**src/rtl/sdram_req_arbiter_if.sv**
```systemverilog
// Request, command-FIFO write and read-response bundle of sdram_req_arbiter.
// slave: arbiter side; master: client/controller side.
interface sdram_req_arbiter_if #(
    parameter int NUM_REQ = 4,
    parameter int ID_W    = 2,
    parameter int ADDR_W  = 24,
    parameter int DATA_W  = 16
);
    // client request ports, flattened per port
    logic [NUM_REQ-1:0]        req_valid;
    logic [NUM_REQ-1:0]        req_we;
    logic [NUM_REQ*ADDR_W-1:0] req_addr;
    logic [NUM_REQ*DATA_W-1:0] req_wdata;
    logic [NUM_REQ-1:0]        req_ready;

    // command FIFO write side
    logic                           fifo_full;
    logic                           fifo_w_en;
    logic [ID_W+1+ADDR_W+DATA_W-1:0] fifo_din;

    // read responses from the controller and back to the ports
    logic              rsp_valid;
    logic [ID_W-1:0]   rsp_id;
    logic [DATA_W-1:0] rsp_data;
    logic [NUM_REQ-1:0] rsp_valid_o;
    logic [DATA_W-1:0] rsp_data_o;
    logic              err_underflow;

    modport slave (
        input  req_valid, req_we, req_addr, req_wdata,
        input  fifo_full,
        input  rsp_valid, rsp_id, rsp_data,
        output req_ready, fifo_w_en, fifo_din,
        output rsp_valid_o, rsp_data_o, err_underflow
    );

    modport master (
        output req_valid, req_we, req_addr, req_wdata,
        output fifo_full,
        output rsp_valid, rsp_id, rsp_data,
        input  req_ready, fifo_w_en, fifo_din,
        input  rsp_valid_o, rsp_data_o, err_underflow
    );
endinterface

```
**src/rtl/sdram_req_arbiter.sv**
```systemverilog
// Round-robin arbiter sharing the SDRAM command FIFO between NUM_REQ ports,
// with per-port outstanding-read throttling and ID-routed read responses.
// Ports: clk, rst_n (sync, active-low), bus (sdram_req_arbiter_if.slave):
//   req_* in / req_ready out, fifo_full in / fifo_w_en+fifo_din out,
//   rsp_* in / rsp_valid_o, rsp_data_o, err_underflow out.
module sdram_req_arbiter #(
    parameter int NUM_REQ = 4,
    parameter int ID_W    = 2,
    parameter int ADDR_W  = 24,
    parameter int DATA_W  = 16,
    parameter int MAX_OUT = 2
) (
    input  logic                  clk,
    input  logic                  rst_n,
    sdram_req_arbiter_if.slave    bus
);
    localparam int CNT_W = 4;
    localparam logic [CNT_W-1:0] MAX_CNT = CNT_W'(MAX_OUT);

    logic [ID_W-1:0]   rr_ptr_q, rr_ptr_d;
    logic [CNT_W-1:0]  out_cnt_q [NUM_REQ];
    logic [CNT_W-1:0]  out_cnt_d [NUM_REQ];
    logic [NUM_REQ-1:0] rsp_valid_o_q, rsp_valid_o_d;
    logic [DATA_W-1:0] rsp_data_o_q, rsp_data_o_d;
    logic              err_underflow_q, err_underflow_d;

    logic [NUM_REQ-1:0] eligible;
    logic               found;
    logic [ID_W-1:0]    winner;
    logic [ID_W-1:0]    idx;
    logic               transfer;
    logic               sel_we;
    logic [ADDR_W-1:0]  sel_addr;
    logic [DATA_W-1:0]  sel_wdata;
    logic [NUM_REQ-1:0] ready;

    // Reads need a free outstanding slot; writes are never throttled.
    always_comb begin
        eligible = '0;
        for (int i = 0; i < NUM_REQ; i++) begin
            eligible[i] = bus.req_valid[i] &&
                          (bus.req_we[i] || (out_cnt_q[i] < MAX_CNT));
        end
    end

    // Scan from rr_ptr upward; ID_W-bit addition wraps modulo NUM_REQ.
    always_comb begin
        found  = 1'b0;
        winner = '0;
        idx    = '0;
        for (int k = 0; k < NUM_REQ; k++) begin
            idx = rr_ptr_q + ID_W'(k);
            if (!found && eligible[idx]) begin
                found  = 1'b1;
                winner = idx;
            end
        end
    end

    assign transfer = found && !bus.fifo_full;

    // Select the winning port's fields.
    always_comb begin
        sel_we    = 1'b0;
        sel_addr  = '0;
        sel_wdata = '0;
        for (int i = 0; i < NUM_REQ; i++) begin
            if (winner == ID_W'(i)) begin
                sel_we    = bus.req_we[i];
                sel_addr  = bus.req_addr[i*ADDR_W +: ADDR_W];
                sel_wdata = bus.req_wdata[i*DATA_W +: DATA_W];
            end
        end
    end

    always_comb begin
        ready = '0;
        if (transfer) begin
            ready[winner] = 1'b1;
        end
    end

    assign bus.req_ready = ready;
    assign bus.fifo_w_en = transfer;
    assign bus.fifo_din  = transfer ? {winner, sel_we, sel_addr, sel_wdata}
                                    : '0;

    always_comb begin
        rr_ptr_d = rr_ptr_q;
        if (transfer) begin
            rr_ptr_d = winner + ID_W'(1);
        end
    end

    // Response routing: registered, never back-pressured.
    always_comb begin
        rsp_valid_o_d = '0;
        rsp_data_o_d  = rsp_data_o_q;
        if (bus.rsp_valid) begin
            rsp_valid_o_d[bus.rsp_id] = 1'b1;
            rsp_data_o_d              = bus.rsp_data;
        end
    end

    // Outstanding-read counters. A simultaneous issue and return cancel.
    always_comb begin
        logic inc;
        logic dec;
        err_underflow_d = err_underflow_q;
        inc = 1'b0;
        dec = 1'b0;
        for (int i = 0; i < NUM_REQ; i++) begin
            out_cnt_d[i] = out_cnt_q[i];
            inc = transfer && (winner == ID_W'(i)) && !bus.req_we[i];
            dec = bus.rsp_valid && (bus.rsp_id == ID_W'(i));
            if (inc && !dec) begin
                out_cnt_d[i] = out_cnt_q[i] + CNT_W'(1);
            end else if (!inc && dec) begin
                if (out_cnt_q[i] != '0) begin
                    out_cnt_d[i] = out_cnt_q[i] - CNT_W'(1);
                end else begin
                    err_underflow_d = 1'b1;
                end
            end
        end
    end

    always_ff @(posedge clk) begin
        if (!rst_n) begin
            rr_ptr_q        <= '0;
            rsp_valid_o_q   <= '0;
            rsp_data_o_q    <= '0;
            err_underflow_q <= 1'b0;
            for (int i = 0; i < NUM_REQ; i++) begin
                out_cnt_q[i] <= '0;
            end
        end else begin
            rr_ptr_q        <= rr_ptr_d;
            rsp_valid_o_q   <= rsp_valid_o_d;
            rsp_data_o_q    <= rsp_data_o_d;
            err_underflow_q <= err_underflow_d;
            for (int i = 0; i < NUM_REQ; i++) begin
                out_cnt_q[i] <= out_cnt_d[i];
            end
        end
    end

    assign bus.rsp_valid_o   = rsp_valid_o_q;
    assign bus.rsp_data_o    = rsp_data_o_q;
    assign bus.err_underflow = err_underflow_q;

endmodule

```
**src/flat_wrapper.sv**
```systemverilog
// flat-port wrapper written by rule: the top's interface ports become plain ports
module sdram_req_arbiter_flat 
#(
    parameter int NUM_REQ = 4,
    parameter int ID_W    = 2,
    parameter int ADDR_W  = 24,
    parameter int DATA_W  = 16,
    parameter int MAX_OUT = 2
)
  (clk, rst_n, bus_req_valid, bus_req_we, bus_req_addr, bus_req_wdata, bus_fifo_full, bus_rsp_valid, bus_rsp_id, bus_rsp_data, bus_req_ready, bus_fifo_w_en, bus_fifo_din, bus_rsp_valid_o, bus_rsp_data_o, bus_err_underflow);
  sdram_req_arbiter_if #(.NUM_REQ(NUM_REQ), .ID_W(ID_W), .ADDR_W(ADDR_W), .DATA_W(DATA_W)) bus_i ();
  input  logic clk;
  input  logic rst_n;
  input wire logic [$bits(bus_i.req_valid)-1:0] bus_req_valid;
  input wire logic [$bits(bus_i.req_we)-1:0] bus_req_we;
  input wire logic [$bits(bus_i.req_addr)-1:0] bus_req_addr;
  input wire logic [$bits(bus_i.req_wdata)-1:0] bus_req_wdata;
  input wire logic [$bits(bus_i.fifo_full)-1:0] bus_fifo_full;
  input wire logic [$bits(bus_i.rsp_valid)-1:0] bus_rsp_valid;
  input wire logic [$bits(bus_i.rsp_id)-1:0] bus_rsp_id;
  input wire logic [$bits(bus_i.rsp_data)-1:0] bus_rsp_data;
  output wire logic [$bits(bus_i.req_ready)-1:0] bus_req_ready;
  output wire logic [$bits(bus_i.fifo_w_en)-1:0] bus_fifo_w_en;
  output wire logic [$bits(bus_i.fifo_din)-1:0] bus_fifo_din;
  output wire logic [$bits(bus_i.rsp_valid_o)-1:0] bus_rsp_valid_o;
  output wire logic [$bits(bus_i.rsp_data_o)-1:0] bus_rsp_data_o;
  output wire logic [$bits(bus_i.err_underflow)-1:0] bus_err_underflow;
  assign bus_i.req_valid = bus_req_valid;
  assign bus_i.req_we = bus_req_we;
  assign bus_i.req_addr = bus_req_addr;
  assign bus_i.req_wdata = bus_req_wdata;
  assign bus_i.fifo_full = bus_fifo_full;
  assign bus_i.rsp_valid = bus_rsp_valid;
  assign bus_i.rsp_id = bus_rsp_id;
  assign bus_i.rsp_data = bus_rsp_data;
  assign bus_req_ready = bus_i.req_ready;
  assign bus_fifo_w_en = bus_i.fifo_w_en;
  assign bus_fifo_din = bus_i.fifo_din;
  assign bus_rsp_valid_o = bus_i.rsp_valid_o;
  assign bus_rsp_data_o = bus_i.rsp_data_o;
  assign bus_err_underflow = bus_i.err_underflow;
  sdram_req_arbiter #(.NUM_REQ(NUM_REQ), .ID_W(ID_W), .ADDR_W(ADDR_W), .DATA_W(DATA_W), .MAX_OUT(MAX_OUT)) u_core (.clk(clk), .rst_n(rst_n), .bus(bus_i));
endmodule
```
**config.mk**
```make
export PLATFORM = ihp-sg13g2
export DESIGN_NAME = sdram_req_arbiter_flat
export DESIGN_NICKNAME = d
export VERILOG_FILES = /design/src/rtl/sdram_req_arbiter_if.sv /design/src/rtl/sdram_req_arbiter.sv /design/src/flat_wrapper.sv
export SDC_FILE = /design/constraint.sdc
export NUM_CORES = 1
export LEC_CHECK = 0
export ABC_AREA = 1
export BUFFER_PORTS_ARGS = -buffer_cell sg13g2_buf_4
export CAP_MARGIN = 25
export CORE_UTILIZATION = 40
export DETAILED_ROUTE_END_ITERATION = 16
export PLACE_DENSITY = 0.77
export SYNTH_ARGS = -nofsm -noshare
export SYNTH_HDL_FRONTEND = slang
export SYNTH_SLANG_ARGS = --single-unit
```
**constraint.sdc**
```tcl
create_clock -name clk -period 1.7 [get_ports clk]
set_clock_uncertainty 0.1 [all_clocks]
set_input_delay 0.255 -clock clk [delete_from_list [all_inputs] [get_ports clk]]
set_output_delay 0.255 -clock clk [all_outputs]
set_load 0.005 [all_outputs]
```
Word level (Yosys, flattened, before mapping)

Memory sizes are Yosys's and may differ from the RTL's.
Cells that the tools add are included.

Add/sub/neg operators: 12
$lt $le $gt $ge: 12
Equal/unequal tests: 6
Mux-type cells: 64
Bitwise operators: 4
Reductions and logical operators: 57

Operators with widths:

| cell                  | count |
|---|---|
| $mux W24              | 4 |
| $mux W4               | 17 |
| $mux W16              | 4 |
| $mux W43              | 1 |
| $logic_and A1 B1 Y1   | 30 |
| $mux W1               | 28 |
| $lt A2 B3 Y1 const B  | 6 |
| $add A4 B1 Y4 const B | 4 |
| $logic_not A1 Y1      | 16 |
| $lt A4 B2 Y1 const B  | 4 |
| $reduce_bool A4 Y1    | 4 |
| $sub A4 B1 Y4 const B | 4 |
| $bmux W1 S2           | 4 |
| $eq A2 B2 Y1 const B  | 4 |
| $mux W2               | 4 |
| $add A2 B1 Y2 const B | 2 |
| $add A2 B2 Y2 const B | 2 |
| $demux W1 S2          | 2 |
| $eq A2 B1 Y1 const B  | 2 |
| $ge A2 B1 Y1 const B  | 2 |
| $logic_not A2 Y1      | 2 |
| $logic_or A1 B1 Y1    | 4 |
| $or A1 B1 Y1          | 4 |
| $reduce_and A2 Y1     | 1 |

Register bits: 23
Memory bits (writable): 16
Input bits: 190
Output and inout port bits: 69
Logic and storage cells: 160
Memories: 1

Memory list:

| name             | words | bits a word | rd ports | clocked after memory_dff | write ports | line                    | RTL |
|---|---|---|---|---|---|---|---|
| u_core.out_cnt_q | 4     | 4           | 4        | 0                        | 4           | sdram_req_arbiter.sv:21 | `logic [CNT_W-1:0] out_cnt_q [NUM_REQ];` |

Logic depth before layout (Yosys ltp)

Gate-level depths: netlist of the first run.

Depth after elaboration: 31
Mapped depth: 20
Gate-level depth less buffers: 20

Least setup slack after synthesis of the first run

Ideal clock, no wire load.

Kind: flip-flop to flip-flop
Start point: reg u_core.rr_ptr_q[0]
End point: mem u_core.out_cnt_q[1][2]
Setup time: 0.123 ns
Data arrival time: 1.450 ns
Required time: 1.477 ns
Slack: 0.028 ns
Cell stages (with the launch flop): 16
Buffers on the path: 2
Period minus slack after synthesis: 1.672 ns
Path through: dfrbpq_1 > buf_16 > xnor2_1 > inv_2 > nand3_1 > nand2_2 > nand3_1 > nand3_1 > inv_2 > nor2b_2 > nand3_1 > buf_4 > nand2_1 > nand2_2 > nor2_1 > nor3_1

RTL lines:

| item                   | line                     | RTL |
|---|---|---|
| start, declared        | sdram_req_arbiter.sv:20  | `logic [ID_W-1:0] rr_ptr_q, rr_ptr_d;` |
| start signal, assigned | sdram_req_arbiter.sv:138 | `rr_ptr_q <= rr_ptr_d;` |
| end, declared          | sdram_req_arbiter.sv:21  |  |

==> reports/results.tsv, run 1 <==
metric	value	unit
Synth area leaders	dfrbpq_1, a22oi_1, a21oi_1	
Final GP Congestion	0.663	
H-tree depth	3	
RSZ-0062 raised after global routing	true	
Worst Path Max Fanout	8	
Core ar.	13800	um2
cell row count	31	
drt via density	5.73	
vias in the first global route	4778	
Peak Freq	450	MHz
Switching Share	38.4	%
NetSw	3.19	mW
Final Critical Period	2220	ps
clock tree buffer depth	2	
Post-DP HPWL	21.3	mm
status	finished with violations	
# Taps	0	
Syn Area/Cell	12.3	um2
Synth Warn #	1	
hold slack	100	ps
max-capacitance violation count	0	
DR vias	5000	
Leak	279	nW
Setup WS post-layout	-522	ps
max-slew violations	0	
share of cells above drive strength 1	44.9	%
DR top layer	Metal5	
initial antenna violation count	0	
ys flop type	dfrbpq_1	
Int Power	5.11	mW
Synth Cell Area	5630	um2
area delta synth->final	101	%
top-area cell type share of the netlist area	34.0	%
max-fanout violation count	0	
Reg2Reg Setup Slack	-380	ps
final setup vio count	65	
clock slew at reported path FFs	40	ps
routed wl Metal3	11.9	mm
CP Class	reg2out	
n_diodes	0	
worst vdd ir	0.0143	V
fin nets	1064	
first-pass GRT wire length	36.7	mm
largest net degree at the start of global routing	9	
DRT iter0 DRCs	396	
WL Metal4	1.72	mm
Sink Count	39	
DRT Metal2 WL	12.0	mm
Final Hold Fails	0	
GRT Total Usage	14.1	%
die area	23600	um2
synth unique cells	26	
CTS Buf Count	9	
grt ovf	0	
Slew @ Worst Pin	355	ps
Horiz. Die Dim	154	um
sequential share of power	18.4	%
Root Driver	buf_4	
startpoint class of the critical path	flip-flop	
worst min path class	in2reg	
register area share after synthesis	34.0	%
#FFs+latches synth	39	
Clk Latency, worst-skew pair	230	ps
Synth area leader	dfrbpq_1	
CP required	1340	ps
CTS tree	built	
die height	154	um
number of port buffers	258	
initial core utilization	40.7	%
PwrDens	732	nW/um2
failing checks	negative setup slack	
CP arrival	1870	ps
drt pass-1 iters	5	
I/O pin cnt	259	
final WL	25.7	mm
clock share of power	4.9	%
Slew headroom	85.8	%
antenna viol nets, final	0	
Cells after Synth	457	
WL/cell	29.4	um
Fin Setup TNS	-26450	ps
cts hold-fix bufs	0	
Period Utilization, post-route	131	%
DR DRC count	0	
CP Capture Type	primary output	
Comb pwr share	76.8	%
-- worst paths after layout --
kind                            depth (start not counted)                                start                                      to
worst max-delay path                                   16  u_core.out_cnt_q[3][2]$_SDFFE_PN0P_                        bus_fifo_din[29]
worst min-delay path                                    3                     bus_rsp_data[13]  u_core.bus.rsp_data_o[13]$_SDFFE_PN0P_
worst max register to register                         22  u_core.out_cnt_q[3][2]$_SDFFE_PN0P_     u_core.out_cnt_q[0][2]$_SDFFE_PN0P_
worst min register to register                          2  u_core.bus.err_underflow$_SDFF_PN0_     u_core.bus.err_underflow$_SDFF_PN0_
-- cell type report --
class                           instances  area [um2]
Sequential cell                        39        1920
Timing Repair Buffer                  398        5380
Tie cell                               39         283
Fill cell                             574        2500
Clock inverter                          1        5.44
Multi-Input combinational cell        331        3290
Clock buffer                            9         131
Inverter                               56         334
-- repair_timing --
| action | 4_1_cts | 5_1_grt |
|---|---|---|
| endpoints found under the setup margin | 64 | 67 |
| gates cloned | 0 | 0 |
| endpoints found under the hold margin | 0 | 0 |
| setup buffers | 31 | 10 |
| gates resized for setup | 54 | 31 |
| pin swaps | 54 | 25 |
-- critical path, stage by stage, from the launching register on --
cell      delay [ps]
dfrbpq_2         190
nor2_2            70
nand2_2           60
nand2_2           50
nand3_1          120
nand3_1           90
nand2_2           90
nand2_1           60
nand3_1          120
nand2_2           90
buf_1             90
nand2_2           70
inv_4             70
buf_4            130
a22oi_1           90
a21oi_1          110
buf_4            130
-- through the flow --
stage / worst slack (ps) / instance area [um2] / std cells / util [%] / total power [mW]
floorplan: 27.6 / 5910 / 495 / - / 3.73
global placement: -309 / 10400 / 828 / 75.4 / 6.49
detailed placement: -519 / 10400 / 829 / 75.5 / 6.61
CTS: -418 / 11100 / 867 / 80.4 / 7.78
global route: -662 / 11300 / 873 / 82.0 / 8.76
finish: -522 / 11300 / 873 / 82.0 / 8.31
-- logic make-up (layout without fill, tap and decap cells) --
| kind of cell | after synthesis | in the layout | synth area share, % |
|---|---|---|---|
| simple gates | 142 | 142 | 22.1 |
| xor+xnor | 1 | 1 | 0.258 |
| compound gates | 188 | 188 | 33.2 |
| other cells | 1 | 39 | 0.129 |
| flops | 39 | 39 | 34.0 |
| buf+inv | 86 | 464 | 10.4 |
-- flip-flops by register name, summed over array words and instances (netlist names) --
signal	cells
u_core.bus.rsp_valid_o	4
u_core.bus.rsp_data_o	16
u_core.out_cnt_q	16
u_core.rr_ptr_q	2
u_core.bus.err_underflow	1
-- Yosys cell counts, types with 2 or more instances --
master    instances
and2_1            2
buf_1            28
nor2_1           25
inv_1            49
nor2b_1           5
nor3_1           11
nand3_1          25
a22oi_1          82
o21ai_1          26
nand2_1          38
inv_2             6
nand2_2          21
a21oi_1          77
dfrbpq_1         39
nor2_2           12
-- per-layer routing --
metal	track usage (%)	vias to the layer above
Metal2	33.8	2290
Metal3	23.2	269
Metal4	0.680	2
Metal1	-	2439
Metal5	0	-
-- power groups by stage --
| stage | Sequential, mW | Clock (mW) | Combinational, mW |
|---|---|---|---|
| 6_report | 1.52 | 0.403 | 6.38 |
| 4_1_cts | 1.52 | 0.416 | 5.85 |
| 5_1_grt | 1.54 | 0.448 | 6.78 |
| 2_1_floorplan | 1.52 | 0 | 2.21 |
| 3_3_place_gp | 1.52 | 0 | 4.97 |
| 3_5_place_dp | 1.53 | 0 | 5.08 |
-- cells in the final DEF (no fill, tap or decap) --
master | synthesis | routed
nor2b_1 | 5 | 4
nand3_1 | 25 | 25
inv_1 | 49 | 47
tiehi | 1 | 39
a21oi_1 | 77 | 62
o21ai_1 | 26 | 26
nor2_2 | 12 | 15
nand2_2 | 21 | 32
inv_4 | 1 | 3
buf_4 | 1 | 266
nand4_1 | 1 | 1
a21o_1 | 1 | 1
dfrbpq_2 | 0 | 6
buf_1 | 28 | 100
a21oi_2 | 1 | 16
nor3_1 | 11 | 8
a22oi_1 | 82 | 82
a221oi_1 | 1 | 1
buf_8 | 0 | 18
xnor2_1 | 1 | 1
inv_2 | 6 | 7
buf_16 | 1 | 8
and2_1 | 2 | 2
nor3_2 | 0 | 3
buf_2 | 0 | 15
nor2b_2 | 1 | 2
nand2_1 | 38 | 27
dfrbpq_1 | 39 | 33
nand2b_2 | 1 | 1
nor2_1 | 25 | 22
No activity file was read; power rests on OpenSTA's default activity.
==> run 2, diff against run 1 <==
Settings changed: CORE_UTILIZATION 40 to 44, PLACE_DENSITY 0.77 to 0.8, SLEW_MARGIN set to 20.
Clock period 1.7 ns to 2.05 ns, I/O delays scaled along.
==> reports/results.tsv, run 2 (synthesized netlist as in run 1, its figures left out) <==
metric	value	unit	change
startpoint class of the critical path	flip-flop		unchanged
WL/cell	37.5	um	was 29.4 um
WL Metal4	5.75	mm	was 1.72 mm
largest net degree at the start of global routing	9		unchanged
Horiz. Die Dim	148	um	was 154 um
Final Hold Fails	0		unchanged
number of port buffers	258		unchanged
NetSw	3.17	mW	was 3.19 mW
Sink Count	39		unchanged
max-slew violations	0		unchanged
first-pass GRT wire length	38.7	mm	was 36.7 mm
Setup WS post-layout	-451	ps	was -522 ps
hold depth	2		was 3
n_diodes	0		unchanged
die height	148	um	was 154 um
vias in the first global route	4955		was 4,778
most frequent cells in the layout	buf_4, buf_1, a22oi_1, a21oi_1, inv_1		unchanged
die area	21900	um2	was 23,600 um2
H-tree depth	3		unchanged
RSZ-0062 raised after global routing	true		unchanged
worst vdd ir	0.0153	V	was 0.0143 V
I/O pin cnt	259		unchanged
DR vias	6118		was 5,000
PwrDens	660	nW/um2	was 732 nW/um2
Root Driver	buf_4		unchanged
Slew @ Worst Pin	310	ps	was 355 ps
Tot Pwr	7.61	mW	was 8.31 mW
final WL	33.4	mm	was 25.7 mm
cells on worst reg2reg path	24		was 22
CTS Buf Count	9		unchanged
antenna viol nets, final	0		unchanged
Slew headroom	87.6	%	was 85.8%
Peak Freq	400	MHz	
Period Utilization, post-route	122	%	
DRT Metal2 WL	14.9	mm	was 12.0 mm
max-fanout violation count	0		unchanged
share of cells above drive strength 1	45.8	%	was 44.9%
commonest non-fill, non-tap cell in the layout	buf_4		unchanged
initial core utilization	45.5	%	was 40.7%
Core Util, Final	93.3	%	was 82.0%
Core ar.	12400	um2	was 13,800 um2
clock tree buffer depth	2		unchanged
drt pass-1 iters	5		unchanged
CP Capture Type	flip-flop		was primary output
final setup vio count	63		was 65
CTS tree	built		unchanged
placed cell count	792		was 829
Switching Share	41.6	%	was 38.4%
drt via density	6.87		was 5.73
cell row count	29		was 31
Leak	211	nW	was 279 nW
clock slew at reported path FFs	50	ps	was 40 ps
sequential share of power	17.0	%	was 18.4%
DRT iter0 DRCs	748		was 396
Int Power	4.44	mW	was 5.11 mW
Fin Setup TNS	-19790	ps	was -26,450 ps
Finished Layout Cells	890		was 873
clock share of power	4.7	%	was 4.9%
worst min path class	in2reg		unchanged
Comb pwr share	78.3	%	was 76.8%
CP required	2060	ps	was 1340 ps
CP arrival	2510	ps	was 1870 ps
Final Critical Period	2500	ps	
DR DRC count	0		unchanged
cts hold-fix bufs	0		unchanged
max-capacitance violation count	0		unchanged
Final GP Congestion	0.561		was 0.663
Worst Path Max Fanout	4		was 8
area delta synth->final	105	%	was 101%
grt ovf	0		unchanged
status	finished with violations		unchanged
GRT Total Usage	16.1	%	was 14.1%
fin nets	1081		was 1,064
# Taps	0		unchanged
routed wl Metal3	12.6	mm	was 11.9 mm
initial antenna violation count	0		unchanged
Clk Latency, worst-skew pair	230	ps	about the same
CP Class	reg2reg		was reg2out
failing checks	negative setup slack		unchanged
Post-DP HPWL	22.0	mm	was 21.3 mm
## run 2: changes by cell type in the layout (fill, tap and decap cells not counted), moves of 4 or more
cell	before	now
buf_1	100	112
nor2_2	15	19
dfrbpq_2	6	10
buf_8	18	30
nor2_1	22	18
buf_16	8	4
dfrbpq_1	33	29
## run 2: area by class of cell
cell class                 count  area [um2]
inverter                      56         343
clock inverter                 1        5.44
sequential                    39        1930
timing repair buffer         415        5540
fill                         290         826
multi-input combinational    331        3310
tie                           39         283
clock buffer                   9         131
## run 2: critical path: stages, from the launching register on
cell      delay (ps)
dfrbpq_1         200
nor2_2            80
nand2_2           90
nand2_2           50
nand2_1           70
nand2_2           60
nand2_2           80
nor2_2            90
nor2_2            60
nor2_2            60
nand3_1          200
inv_2            110
nand2_2           90
buf_1             90
buf_1             70
buf_1             70
buf_1             80
nor2_2            80
nand2_2          100
nor2_2           120
inv_2             70
nand2_2           70
nand2b_2         100
o21ai_1          130
nor2b_1           60
## run 2: layer usage
layer   share of wire, %  track usage [%]  vias up
Metal3                38             22.5      720
Metal5              0.26                0        -
Metal1                 -                -     2482
Metal4                17             1.41       18
Metal2                45             43.3     2898
## run 2: path summary, 6_finish.rpt
kind	startpoint	end	slack [ps]
setup reg to reg	u_core.out_cnt_q[0][3]$_SDFFE_PN0P_	u_core.out_cnt_q[0][1]$_SDFFE_PN0P_	-450
setup / recovery	u_core.out_cnt_q[0][3]$_SDFFE_PN0P_	u_core.out_cnt_q[0][1]$_SDFFE_PN0P_	-450
hold / removal	bus_rsp_valid	u_core.bus.rsp_data_o[1]$_SDFFE_PN0P_	140
hold reg to reg	u_core.bus.rsp_data_o[2]$_SDFFE_PN0P_	u_core.bus.rsp_data_o[2]$_SDFFE_PN0P_	240
## run 2: power groups by stage
| stage | combinational [mW] | sequential (mW) | clock, mW |
|---|---|---|---|
| after floorplan | 1.83 | 1.26 | 0 |
| after global routing | 6.21 | 1.30 | 0.386 |
| final | 5.96 | 1.29 | 0.360 |
| after global placement | 3.99 | 1.28 | 0 |
| after detailed placement | 4.11 | 1.29 | 0 |
| after CTS | 4.94 | 1.28 | 0.338 |
## run 2: metrics by stage
step           area (um2)  setup slack, ps  hold WS [ps]
6_report            11500             -451           141
5_1_grt             11500             -596           127
4_1_cts             10900             -129           141
3_5_place_dp        10100            -84.5           201
3_3_place_gp        10100            -4.42           193
2_1_floorplan        5910              284           176
## run 2: what timing repair did
action / in CTS / in global routing
pin swaps: 25 / 40
setup buffers: 37 / 57
endpoints found under the setup margin: 44 / 63
resized for setup: 47 / 55
==> run 3, diff against run 2 <==
Settings changed: SETUP_SLACK_MARGIN set to 0.1, SKIP_CTS_REPAIR_TIMING set to 1.
==> reports/results.tsv, run 3 (synthesized netlist as in run 1, its figures left out) <==
metric	value	unit	change
status	finished with violations		unchanged
failing checks	negative setup slack		unchanged
clock slew at reported path FFs	40	ps	was 50 ps
PwrDens	638	nW/um2	was 660 nW/um2
Slew @ Worst Pin	302	ps	was 310 ps
CTS Buf Count	9		unchanged
Post-Layout Inst Area	11200	um2	was 11,500 um2
most frequent cells in the layout	buf_4, a22oi_1, buf_1, a21oi_1, inv_1		was buf_4, buf_1, a22oi_1, a21oi_1, inv_1
CP max-delay cell	dfrbpq_2		was dfrbpq_1
initial core utilization	45.5	%	unchanged
crit-path cells	nor2_2, nand2_2, nand2_2, nand2_1, nand2_2, nand2_2, nor2_2, nor2_1, nor2_1, nand3_1, inv_2, nand2_2, inv_4, buf_8, buf_8, a22oi_1, a21oi_1, buf_4		was nor2_2, nand2_2, nand2_2, nand2_1, nand2_2, nand2_2, nor2_2, nor2_2, nor2_2, nand3_1, inv_2, nand2_2, buf_1, buf_1, buf_1, buf_1, nor2_2, nand2_2, nor2_2, inv_2, nand2_2, nand2b_2, o21ai_1, nor2b_1
DRT iter0 DRCs	650		was 748
area delta synth->final	98.3	%	was 105%
worst vdd ir	0.0224	V	was 0.0153 V
final setup vio count	60		was 63
CP Class	reg2out		was reg2reg
number of port buffers	258		unchanged
CP arrival	2000	ps	was 2510 ps
Most Frequent Cell on Critical Path	nand2_2		unchanged
CTS tree	built		unchanged
die height	148	um	unchanged
Leak	221	nW	was 211 nW
Horiz. Die Dim	148	um	unchanged
commonest non-fill, non-tap cell in the layout	buf_4		unchanged
Clk Latency, worst-skew pair	230	ps	about the same
max-slew violations	0		unchanged
CP delay by family, top	simple AND/OR/NAND/NOR gates		unchanged
vias in the first global route	4634		was 4,955
GRT Total Usage	14.9	%	was 16.1%
Reg area	1930	um2	unchanged
drt pass-1 iters	5		unchanged
area of the multi-input gates	3270	um2	was 3310 um2
Slew headroom	88.0	%	was 87.6%
DR vias	5307		was 6,118
Period Utilization, post-route	117	%	was 122%
Peak Freq	416	MHz	was 400 MHz
DR DRC count	0		unchanged
first-pass GRT wire length	35.7	mm	was 38.7 mm
I/O pin cnt	259		unchanged
largest net degree at the start of global routing	9		unchanged
fin nets	1036		was 1,081
initial antenna violation count	0		unchanged
# fillers	359		was 290
cell row count	29		unchanged
CP required	1640	ps	was 2060 ps
max-capacitance violation count	0		unchanged
WL Metal4	3.01	mm	was 5.75 mm
worst min path class	in2reg		unchanged
Buf/Inv on CP	5		was 6
routed wl Metal3	11.3	mm	was 12.6 mm
Final Hold Fails	0		unchanged
Core ar.	12400	um2	unchanged
final WL	27.9	mm	was 33.4 mm
Final GP Congestion	0.561		unchanged
drt via density	6.28		was 6.87
hold slack	143	ps	was 141 ps
Fin Setup TNS	-15130	ps	was -19,790 ps
# Taps	0		unchanged
n_diodes	0		unchanged
Worst Path Max Fanout	6		was 4
max incr delay on CP	200	ps	about the same
Root Driver	buf_4		unchanged
Cell Area, Placed	10100	um2	unchanged
Final Critical Period	2400	ps	was 2500 ps
WL/cell	33.1	um	was 37.5 um
Post-DP HPWL	22.0	mm	unchanged
die area	21900	um2	unchanged
antenna viol nets, final	0		unchanged
startpoint class of the critical path	flip-flop		unchanged
share of cells above drive strength 1	47.1	%	was 45.8%
grt ovf	0		unchanged
Setup WS post-layout	-355	ps	was -451 ps
CP Capture Type	primary output		was flip-flop
clock tree buffer depth	2		unchanged
Sink Count	39		unchanged
max-fanout violation count	0		unchanged
RSZ-0062 raised after global routing	true		unchanged
DRT Metal2 WL	13.6	mm	was 14.9 mm
Tot Pwr	7.12	mW	was 7.61 mW
H-tree depth	3		unchanged
## run 3: changes by cell type in the layout (fill, tap and decap cells not counted), moves of 2 or more
cell / delta
buf_1: -44
inv_2: +2
nor2_1: +2
a21oi_1: +5
nand2_2: -2
buf_4: -6
nor2_2: -2
a21oi_2: -5
inv_4: -2
buf_8: +5
nand2_1: +2
## run 3: cell type report
| cell class | count | area share, % |
|---|---|---|
| Inverter | 56 | 3.01 |
| Tie cell | 39 | 2.53 |
| Sequential cell | 39 | 17.3 |
| Clock inverter | 1 | 0.0487 |
| Timing Repair Buffer | 370 | 46.7 |
| Multi-Input combinational cell | 331 | 29.3 |
| Clock buffer | 9 | 1.17 |
## run 3: metal layers
metal	share of wire, %	vias to the layer above	global-route usage (%)
Metal5	0.17	-	0
Metal4	11	6	0.945
Metal3	40	393	21.8
Metal2	49	2523	38.9
Metal1	-	2385	-
## run 3: final timing paths
kind	from	end	slack, ps	cells past startpoint
max	u_core.out_cnt_q[1][1]$_SDFFE_PN0P_	bus_fifo_din[2]	-350	18
min	bus_rsp_data[13]	u_core.bus.rsp_data_o[13]$_SDFFE_PN0P_	140	3
max reg2reg	u_core.out_cnt_q[1][1]$_SDFFE_PN0P_	u_core.out_cnt_q[1][1]$_SDFFE_PN0P_	-280	20
min reg2reg	u_core.out_cnt_q[3][3]$_SDFFE_PN0P_	u_core.out_cnt_q[3][3]$_SDFFE_PN0P_	220	2
## run 3: report_power, final
| part | internal (mW) | switching (mW) |
|---|---|---|
| sequential | 1.21 | 0.0757 |
| clock | 0.162 | 0.178 |
| combinational | 2.97 | 2.53 |
| total | 4.34 | 2.78 |
## run 3: through the flow
stage | worst slack, ps | cells | util, %
2_1_floorplan | 284 | 495 | -
3_3_place_gp | -4.42 | 792 | 82.0
3_5_place_dp | -84.5 | 792 | 82.0
4_1_cts | -259 | 802 | 83.1
5_1_grt | -549 | 845 | 90.3
6_report | -355 | 845 | 90.3
## run 3: worst reg2reg max path: stages, from the launching register on
cell	delay, ps
dfrbpq_2	200
nor2_2	70
nand2_2	80
nand2_2	40
nand2_1	70
nand2_2	50
nand2_2	80
nor2_2	80
nor2_1	60
nor2_1	110
nand3_1	200
inv_2	90
buf_2	110
buf_8	70
nor2b_2	130
nand3_1	150
buf_4	130
nand4_1	90
buf_1	110
nand3_1	90
a21oi_1	100
